**src/rtl/serial_adder_pkg.sv**
```systemverilog
// Shared types and helpers for the digit-serial adder/subtractor.
// Holds the controller state encoding and counter sizing.
package serial_adder_pkg;

    typedef enum logic [1:0] {
        IDLE,
        RUN,
        DONE
    } state_t;

    // Digit counter width; never below one bit, even for N=1.
    function automatic int cnt_w(input int n);
        return (n < 2) ? 1 : $clog2(n);
    endfunction

endpackage

```
**src/rtl/fa_digit.sv**
```systemverilog
// DIGIT-bit ripple-carry adder built from full-adder cells.
// Also exposes the carry into the top bit for overflow detection.
module fa_digit #(
    parameter int D = 4
) (
    input  logic [D-1:0] a,
    input  logic [D-1:0] b,
    input  logic         ci,
    output logic [D-1:0] s,
    output logic         co,
    output logic         c_msb
);

    logic [D:0] c;

    assign c[0] = ci;

    for (genvar i = 0; i < D; i++) begin : g_fa
        logic p;
        logic g1;
        logic g2;
        // first half adder: operand bits
        assign p  = a[i] ^ b[i];
        assign g1 = a[i] & b[i];
        // second half adder: partial sum with incoming carry
        assign s[i]   = p ^ c[i];
        assign g2     = p & c[i];
        assign c[i+1] = g1 | g2;
    end

    assign co    = c[D];
    assign c_msb = c[D-1];

endmodule

```
**src/rtl/serial_adder.sv**
```systemverilog
// Digit-serial adder/subtractor: WIDTH bits processed DIGIT per clock.
// Operands and results move over registered valid/ready handshakes.
module serial_adder
    import serial_adder_pkg::*;
#(
    parameter int WIDTH = 16,
    parameter int DIGIT = 4
) (
    input  logic             clk,
    input  logic             rst_n,
    input  logic             in_valid,
    output logic             in_ready,
    input  logic [WIDTH-1:0] a,
    input  logic [WIDTH-1:0] b,
    input  logic             cin,
    input  logic             sub,
    output logic             out_valid,
    input  logic             out_ready,
    output logic [WIDTH-1:0] sum,
    output logic             cout,
    output logic             ovf
);

    localparam int N  = WIDTH / DIGIT;
    localparam int CW = cnt_w(N);

    if (DIGIT < 1 || DIGIT > WIDTH || (WIDTH % DIGIT) != 0) begin : g_bad
        $fatal(1, "serial_adder: DIGIT must divide WIDTH and lie in 1..WIDTH");
    end

    state_t           state;
    state_t           state_n;
    logic [WIDTH-1:0] opa;
    logic [WIDTH-1:0] opb;
    logic [WIDTH-1:0] sumr;
    logic [WIDTH-1:0] sum_sh;
    logic             carry;
    logic             cout_r;
    logic             ovf_r;
    logic [CW-1:0]    cnt;
    logic [DIGIT-1:0] ds;
    logic             dco;
    logic             dmsb;
    logic             accept;
    logic             last;

    assign in_ready  = (state == IDLE);
    assign out_valid = (state == DONE);
    assign accept    = in_valid && in_ready;
    assign last      = (cnt == CW'(N - 1));

    fa_digit #(
        .D(DIGIT)
    ) u_dig (
        .a    (opa[DIGIT-1:0]),
        .b    (opb[DIGIT-1:0]),
        .ci   (carry),
        .s    (ds),
        .co   (dco),
        .c_msb(dmsb)
    );

    // New digit enters at the MSB end so the result lands aligned after N shifts.
    if (N == 1) begin : g_one
        assign sum_sh = ds;
    end else begin : g_many
        assign sum_sh = {ds, sumr[WIDTH-1:DIGIT]};
    end

    always_ff @(posedge clk or negedge rst_n) begin
        if (!rst_n) begin
            state <= IDLE;
        end else begin
            state <= state_n;
        end
    end

    always_comb begin
        state_n = state;
        unique case (state)
            IDLE:    if (in_valid) state_n = RUN;
            RUN:     if (last) state_n = DONE;
            DONE:    if (out_ready) state_n = IDLE;
            default: state_n = IDLE;
        endcase
    end

    always_ff @(posedge clk or negedge rst_n) begin
        if (!rst_n) begin
            opa    <= '0;
            opb    <= '0;
            sumr   <= '0;
            carry  <= 1'b0;
            cnt    <= '0;
            cout_r <= 1'b0;
            ovf_r  <= 1'b0;
        end else if (accept) begin
            // subtraction: invert B and seed the carry with the inverted borrow
            opa   <= a;
            opb   <= b ^ {WIDTH{sub}};
            carry <= cin ^ sub;
            cnt   <= '0;
        end else if (state == RUN) begin
            opa   <= opa >> DIGIT;
            opb   <= opb >> DIGIT;
            sumr  <= sum_sh;
            carry <= dco;
            cnt   <= cnt + CW'(1);
            if (last) begin
                cout_r <= dco;
                ovf_r  <= dco ^ dmsb;
            end
        end
    end

    assign sum  = sumr;
    assign cout = cout_r;
    assign ovf  = ovf_r;

endmodule

```
**config.mk**
```make
export PLATFORM = asap7
export DESIGN_NAME = serial_adder
export DESIGN_NICKNAME = d
export VERILOG_FILES = /design/src/rtl/serial_adder_pkg.sv /design/src/rtl/fa_digit.sv /design/src/rtl/serial_adder.sv
export SDC_FILE = /design/constraint.sdc
export NUM_CORES = 1
export LEC_CHECK = 0
export ABC_AREA = 1
export BUFFER_PORTS_ARGS = -buffer_cell BUFx2_ASAP7_75t_R
export CAP_MARGIN = 20
export CORE_ASPECT_RATIO = 1.4
export CORE_MARGIN = 1
export CORE_UTILIZATION = 58
export CORNER = WC
export DETAILED_ROUTE_END_ITERATION = 6
export PLACE_DENSITY = 0.9
export SYNTH_ARGS = -nofsm -noshare
export SYNTH_HDL_FRONTEND = slang
export SYNTH_HIERARCHICAL = 1
export SYNTH_MINIMUM_KEEP_SIZE = 0
export SYNTH_SLANG_ARGS = --single-unit
export TNS_END_PERCENT = 5
```
**constraint.sdc**
```tcl
# times in ps, capacitances in fF
create_clock -name clk -period 550 [get_ports clk]
set_input_delay 27.5 -clock clk [delete_from_list [all_inputs] [get_ports clk]]
set_output_delay 27.5 -clock clk [all_outputs]
set_load 1 [all_outputs]
```
==> results.tsv, run 1 <==
metric	value	unit
dr_total_vias	3191	
insertion_delay	89	ps
wl	823	um
cts_buffers	5	
worst-r2r-setup-slack	43	ps
cts_tree	built	
ios	58	
grt_usage	0.0871	
netlist_top_cells_count	55 x DFFASRHQNx1, 49 x INVx1, 43 x NAND2x1	
maxCapViolations	0	
yosysTopAreaCell	DFFASRHQNx1	
cts_max_path_buffers	2	
finalCriticalPeriod	507	ps
post_dp_cell_area	55.2	um2
syn-cell-area	47.7	um2
status	finished, final reports clean	
ys.flop_type	DFFASRHQNx1	
first_pass_iters	2	
yosys_warnings	33	
final_net_count	538	
fin_setup_tns	0	ps
r2r_end	carry$_DFFE_PN0P_	
core	80.2	um2
postLayoutCellArea	60.8	um2
num_rows	39	
die_w	9.66	um
rsz0062_at_grt	false	
cp.arrival	593	ps
endpoint	carry$_DFFE_PN0P_	
tightest_slew	250	ps
grt_pass1_wl	1.39	mm
synth.area.top_cells	DFFASRHQNx1 44%, NOR3x1 8.4%, NAND2x1 7.9%	
grt-ovfl-total	0	
synth.most_common_cell	DFFASRHQNx1	
synthArstFlopShare	1.00	
setup_viol	0	
cp_slowest_cell	DFFASRHQNx1	
fin_cells	575	
synth_cell_types	27	
avgSynthCellArea	0.147	um2
path_cells	INVx1 -> FAx1 -> INVx3 -> FAx1 -> INVx3 -> FAx1 -> INVx3 -> FAx1 -> INVx3 -> INVx1 -> NOR3x1 -> NOR2x1 -> OAI21x1	
dr.first_iter.drc_count	25	
crit_type	reg2reg	
area_delta_synth_final	27.5	%
relSlewSlack	0.220	
worstRegToRegCells	13	
cts.root.buffer_cell	BUFx2	
worst_path_largest_cell_delay	96	ps
drv_slew	0	
ctsResizeCount	0	
die_h	12.7	um
viasPerCell	5.55	
port_buffers	57	
leakage	0.527	uW
ant_nets	0	
start_util	0.594	
startpoint	opb[0]$_DFFE_PN0P_	
drc	0	
clock_skew	10.8	ps
r2r-start	opb[0]$_DFFE_PN0P_	
critPathLaunchType	flip-flop	
path_clk_slew	75	ps
gp_congestion	0.522	
synth_cells	325	
htreeDepth	2	
die_area	123	um2
layout-drive-gt1-share	0.344	
grt_pass1_vias	3238	
fin_crit_sh	0.922	
path_max_fanout	2	
diodes	0	
hpwlAfterDp	551	um
place_inst	502	
routedWlPerCell	1.43	um
finalPower	525	uW
cp-end-kind	flip-flop	
required	636	ps
fmax	1.97	GHz
synth_top_cell_area_share	0.437	
grt_max_degree	33	
yosysSeqAreaShare	0.437	
holdCritPathClass	in2reg	
synth-seq-cells	55	
finalHoldViolCount	0	
p_per_area	8640	nW/um2
clock_sinks	55	
peakVddDrop	3450	uV
-- repair_timing --
action,in CTS,in global routing
hold buffers,63,2
setup buffers,0,0
hold endpoints to repair,89,2
-- cell type report --
class	count	area [um2]
Tap cell	78	2.27
Multi-Input combinational cell	192	22.2
Clock inverter	1	0.0729
Timing Repair Buffer	126	9.27
Fill cell	366	19.4
Clock buffer	7	0.744
Inverter	61	3.00
Sequential cell	55	20.8
Tie cell	55	2.41
-- placed cells by master, fill, tap and decap left out, types with 4 or more instances in the layout --
master         n
NAND2x1       43
XNOR2x2        5
FAx1           4
TIEHIx1       55
NOR2x1        41
XOR2x2        13
INVx1         49
OAI21x1       15
BUFx2        127
OAI22x1        8
AOI21x1       14
INVx3         10
DFFASRHQNx1   55
NOR3x1        25
AO21x1        16
-- how the worst min path moves through the flow --
stage                     startpoint                    to  cells past startpoint
after floorplan                rst_n     carry$_DFFE_PN0P_                      0
after global placement         a[13]   opa[13]$_DFFE_PN0P_                      3
after detailed placement       a[15]   opa[15]$_DFFE_PN0P_                      3
after global routing           b[12]   opb[12]$_DFFE_PN0P_                      5
final                      out_ready  state[1]$_DFFE_PN0P_                      5
after CTS                      b[15]   opb[15]$_DFFE_PN0P_                      5
-- state kept, by name, indices dropped and copies added, names as in the netlist --
register  flops
cout          1
opa          16
sum          16
state         2
carry         1
ovf           1
cnt           2
opb          16
-- stage by stage --
step / hold WS [ps] / worst slack [ps] / util
after global routing: 0.300 / 19.5 / 0.758
after global placement: 57.6 / 64.6 / 0.689
after detailed placement: 57.6 / 55.3 / 0.689
after floorplan: -0.748 / 80.6 / -
final: 8.37 / 42.9 / 0.758
after CTS: 4.75 / 41.7 / 0.756
-- per-layer routing --
metal,vias to the layer above,track usage,wire length [um]
M3,166,0.199,463
M5,0,0.0257,25
M2,1727,0.169,260
M6,0,0,0
M1,1265,-,-
M4,33,0.0289,74
M7,-,0,0
-- kinds of logic after synthesis --
family                   count (synthesis)  synth area share
AO/OA/AOI/OAI                           56             0.132
XOR/XNOR                                18            0.0606
adder cells (fa/ha/maj)                  4            0.0171
buffers and inverters                   77            0.0967
flip-flops                              55             0.437
other                                    1          0.000918
AND/OR/NAND/NOR                        114             0.255
-- critical path, delay by kind of cell (launching register included) --
kind | cells | cell delay [ps]
flops | 1 | 96
simple gates | 2 | 56
compound gates | 1 | 18
buf+inv | 6 | 139
fa+ha+maj | 4 | 193
-- power by group --
group          switching, uW  internal [uW]  leakage (uW)  total [uW]
registers               33.8            149         0.122         183
logic                    175            120         0.392         295
clock network           28.4           18.9        0.0133        47.3
(Power assumes the default switching activity.)
==> inputs of run 2 (changes only) <==
--- a/config.mk
+++ b/config.mk
@@ -8,7 +8,7 @@
 export ABC_AREA = 1
 export BUFFER_PORTS_ARGS = -buffer_cell BUFx2_ASAP7_75t_R
 export CAP_MARGIN = 20
-export CORE_ASPECT_RATIO = 1.4
+export CORE_ASPECT_RATIO = 1.75
 export CORE_MARGIN = 1
 export CORE_UTILIZATION = 58
 export CORNER = WC
==> results.tsv, run 2 (synthesis results as in run 1) <==
metric	value	unit	change
viasPerCell	5.47		-1.4%
holdCritPathClass	in2async		
insertion_delay	87	ps	-2 ps
cts_buffers	5		unchanged
status	finished, final reports clean		
cts_tree	built		
critPathLaunchType	flip-flop		
num_rows	44		+13%
grt_pass1_wl	1.39	mm	about the same
grt_pass1_vias	3203		-1.1%
finalCriticalPeriod	491	ps	-15.9 ps
r2r_end	carry$_DFFE_PN0P_		
diodes	0		unchanged
worstRegToRegCells	13		unchanged
clock_sinks	55		unchanged
wl_m2	241	um	-7.3%
leakage	0.517	uW	-1.9%
relSlewSlack	0.222		+0.00224
gp_congestion	0.523		+0.23%
hpwlAfterDp	596	um	+8.1%
cp.buffers_inverters	6		unchanged
wl	849	um	+3.2%
ios	58		unchanged
first_pass_iters	3		+1
required	634	ps	-3 ps
port_buffers	57		unchanged
mostFrequentLayoutCell	BUFx2		
mostFrequentLayoutCells	109 x BUFx2, 55 x DFFASRHQNx1, 55 x TIEHIx1		
route.m4.wl	74	um	unchanged
cts_hold_buffers	44		-30%
worst-r2r-setup-slack	59	ps	+16 ps
finalHoldViolCount	0		unchanged
cp_slowest_cell	DFFASRHQNx1		
peakVddDrop	3260	uV	-5.6%
rsz0062_at_grt	false		
ant_nets	0		unchanged
setup_viol	0		unchanged
die_h	14.0	um	+9.9%
area_delta_synth_final	26.3	%	
grt_usage	0.0879		+0.000830
fmax	2.04	GHz	+3.2%
die_area	124	um2	+0.74%
routedWlPerCell	1.48	um	+3.7%
tightest_slew	249	ps	-0.716 ps
cp.arrival	575	ps	-18 ps
p_per_area	8780	nW/um2	+1.7%
dr_wl_m3	504	um	+8.9%
drc	0		unchanged
fin_setup_tns	0	ps	unchanged
cts_max_path_buffers	2		unchanged
final_net_count	525		-2.4%
htreeDepth	2		unchanged
cts_setup_buffers	0		unchanged
start_util	0.590		-0.00483
ctsResizeCount	0		unchanged
fin_crit_sh	0.893		-0.0289
layout-drive-gt1-share	0.326		-0.0176
crit_type	reg2reg		
cts.root.buffer_cell	BUFx4		
dr.first_iter.drc_count	45		+80%
fin_util	0.745		-0.0134
drv_slew	0		unchanged
r2r-start	opb[0]$_DFFE_PN0P_		
crit_family	adder cells		
grt-ovfl-total	0		unchanged
worst_path_largest_cell_delay	87	ps	-9 ps
maxCapViolations	0		unchanged
clock_skew	6.95	ps	-3.89 ps
die_w	8.85	um	-8.4%
path_max_fanout	2		unchanged
grt_max_degree	56		+70%
path_cells	INVx1 -> FAx1 -> INVx3 -> FAx1 -> INVx3 -> FAx1 -> INVx3 -> FAx1 -> INVx3 -> INVx1 -> NOR3x1 -> NOR2x1 -> OAI21x1		
cp-end-kind	flip-flop		
dr_total_vias	3130		-1.9%
core	80.8	um2	+0.82%
path_clk_slew	44	ps	-31 ps
[run 2: worst max path at each step]
stage / from / end / slack (ps) / cells past startpoint
after floorplan: opb[0]$_DFFE_PN0P_ / carry$_DFFE_PN0P_ / 81 / 13
after CTS: opb[0]$_DFFE_PN0P_ / carry$_DFFE_PN0P_ / 54 / 13
final: opb[0]$_DFFE_PN0P_ / carry$_DFFE_PN0P_ / 59 / 13
after detailed placement: opb[0]$_DFFE_PN0P_ / carry$_DFFE_PN0P_ / 57 / 13
after global routing: opb[0]$_DFFE_PN0P_ / carry$_DFFE_PN0P_ / 46 / 13
after global placement: opb[0]$_DFFE_PN0P_ / carry$_DFFE_PN0P_ / 68 / 13
[run 2: power by group]
group          total (uW)  switching [uW]  internal (uW)
logic                 297             177            119
clock network        49.3            28.3           21.0
registers             183            33.9            149
total                 529             240            289
[run 2: stage by stage]
stage                     hold WS, ps  total power, uW  cells  setup WS (ps)  cell area (um2)
after floorplan                -0.748              439    379           80.6             50.0
after global placement           57.6              470    513           67.8             55.6
after detailed placement         58.3              477    513           57.2             55.6
after CTS                       0.568              530    565           54.1             59.7
after global routing            0.231              550    572           45.6             60.2
final                            2.63              529    572           58.8             60.2
[run 2: cell type report]
cell class / count / area [um2]
clock inverter: 1 / 0.0875
inverter: 61 / 3.00
tie: 55 / 2.41
timing repair buffer: 113 / 8.34
tap: 88 / 2.57
multi-input combinational: 192 / 22.2
sequential: 55 / 20.8
fill: 400 / 20.6
clock buffer: 7 / 0.787
[run 2: per-layer routing]
layer  vias to the layer above  track usage  part of all wire
M7                           -            0                 0
M4                          31       0.0263             0.087
M1                        1239            -                 -
M6                           0            0                 0
M3                         186        0.216              0.59
M5                           0       0.0276             0.033
M2                        1674        0.150              0.28
==> inputs of run 3 (changes only) <==
--- a/config.mk
+++ b/config.mk
@@ -8,7 +8,7 @@
 export ABC_AREA = 1
 export BUFFER_PORTS_ARGS = -buffer_cell BUFx2_ASAP7_75t_R
 export CAP_MARGIN = 20
-export CORE_ASPECT_RATIO = 1.75
+export CORE_ASPECT_RATIO = 0.9
 export CORE_MARGIN = 1
 export CORE_UTILIZATION = 58
 export CORNER = WC
==> results.tsv, run 3 (synthesis results as in run 1) <==
metric	value	unit	change
cts_buffers	5		unchanged
globalRoutem3Util	0.198		-0.0179
crit_family	adder cells		
p_clk_frac	0.094		about the same
p_switching	240	uW	+0.23%
r2r-start	opb[0]$_DFFE_PN0P_		
cts_max_path_buffers	2		unchanged
place_inst	487		-5.1%
path_clk_slew	77	ps	+33 ps
tightest_slew	217	ps	-32.0 ps
clock_skew	10.2	ps	+3.24 ps
rsz0062_at_grt	false		
insertion_delay	89	ps	+2 ps
drc	0		unchanged
die_h	10.6	um	-24%
status	finished, final reports clean		
die_w	11.6	um	+31%
setup_viol	0		unchanged
fin_cells	558		-2.4%
ant_nets	0		unchanged
m2_usage	0.188		+0.0377
ios	58		unchanged
peakVddDrop	3700	uV	+14%
final_net_count	537		+2.3%
comb_power_share	0.563		+0.002
grt_max_degree	33		-41%
busiest_layer	M3		
path_cells	INVx1 -> FAx1 -> INVx3 -> FAx1 -> INVx3 -> FAx1 -> INVx3 -> FAx1 -> INVx3 -> AO21x1		
relSlewSlack	0.322		+0.0999
clock_sinks	55		unchanged
required	613	ps	-20 ps
mostFrequentLayoutCell	BUFx2		
p_sw_frac	0.453		about the same
fin_setup_tns	0	ps	unchanged
dr_total_vias	3213		+2.7%
diodes	0		unchanged
num_rows	31		-30%
gp_congestion	0.535		+2.3%
fin_util	0.759		+0.0142
grt_pass1_vias	3250		+1.5%
routedWlPerCell	1.52	um	+2.6%
mostFrequentLayoutCells	126 x BUFx2, 55 x DFFASRHQNx1, 55 x TIEHIx1		
hpwlAfterDp	593	um	-0.50%
p_per_area	8780	nW/um2	about the same
grt_pass1_wl	1.45	mm	+4.4%
worst_path_largest_cell_delay	99	ps	+12 ps
finalCriticalPeriod	504	ps	+12.8 ps
dr.first_iter.drc_count	117		+160%
cts.root.buffer_cell	BUFx2		
maxCapViolations	0		unchanged
cts_tree	built		
grt-ovfl-total	0		unchanged
wl	850	um	+0.12%
htreeDepth	2		unchanged
port_buffers	57		unchanged
die_area	122	um2	-1.1%
holdCritPathClass	in2async		
layout-drive-gt1-share	0.343		+0.0163
critPathLaunchType	flip-flop		
core	79.5	um2	-1.6%
cp.arrival	567	ps	-8 ps
cp.buffers_inverters	5		-1
fin_crit_sh	0.916		+0.0232
fmax	1.98	GHz	-2.5%
internal_power	289	uW	+0.23%
crit_type	reg2reg		
path_max_fanout	2		unchanged
grtUsagem4	0.0285		+0.00224
finalHoldViolCount	0		unchanged
power_frac_seq	0.343		-0.003
ctsResizeCount	0		unchanged
cp-end-kind	flip-flop		
first_pass_iters	4		+1
drv_slew	0		unchanged
leakage	0.530	uW	+2.6%
grt_usage	0.0896		+0.00168
startpoint	opb[0]$_DFFE_PN0P_		
viasPerCell	5.76		+5.2%
area_delta_synth_final	26.7	%	
cp_slowest_cell	DFFASRHQNx1		
start_util	0.599		+0.00952
==> run 3: cell types whose count changed in the layout (fill, tap and decap cells not counted) <==
cell and delta:
INVx4 -1, BUFx2 +17, INVx6 +1, BUFx3 -3
BUFx4 -5, BUFx10 +1, BUFx5 +2
==> run 3: final timing paths <==
kind	slack, ps	endpoint	cells past startpoint
max	46	sum[15]$_DFFE_PN0P_	10
min reg2reg	86	opa[12]$_DFFE_PN0P_	1
max in group asynchronous	369	opb[6]$_DFFE_PN0P_	5
max reg2reg	46	sum[15]$_DFFE_PN0P_	10
min in group clk	6	opa[1]$_DFFE_PN0P_	5
min	2	cnt[1]$_DFFE_PN0P_	4
==> run 3: metal layers <==
layer / wire (um) / vias up
M7: 0 / -
M4: 86 / 33
M6: 0 / 0
M2: 279 / 1733
M3: 460 / 183
M5: 23 / 0
M1: - / 1264
==> run 3: power groups by stage <==
stage	clock network, uW	logic, uW	registers, uW
finish	50.0	298	182
detailed placement	0	292	185
CTS	50.5	299	182
global route	52.7	315	184
global placement	0	287	183
floorplan	0	262	177
==> run 3: timing repair <==
item | 4_1_cts | 5_1_grt
endpoints found under the hold margin | 89 | 0
hold buffers | 63 | 0
setup buffers | 0 | 0
==> run 3: metrics by stage <==
stage	power [uW]	area, um2	hold WS (ps)	setup slack (ps)
2_1_floorplan	439	50.0	-0.748	80.6
3_3_place_gp	470	54.9	57.2	68.3
3_5_place_dp	477	54.9	57.7	54.4
4_1_cts	532	60.4	1.42	43.5
5_1_grt	552	60.4	2.20	30.7
6_report	530	60.4	1.80	46.0
==> run 3: tightest hold or removal path, cell delays in order <==
cell	delay, ps
BUFx2	19
BUFx2	23
BUFx2	23
BUFx3	56
==> run 3: final cells by class <==
type	instances	area, um2
Tap cell	62	1.81
Fill cell	368	19.2
Clock inverter	1	0.117
Inverter	61	3.00
Multi-Input combinational cell	192	22.2
Sequential cell	55	20.8
Timing Repair Buffer	125	9.26
Clock buffer	7	0.773
Tie cell	55	2.41
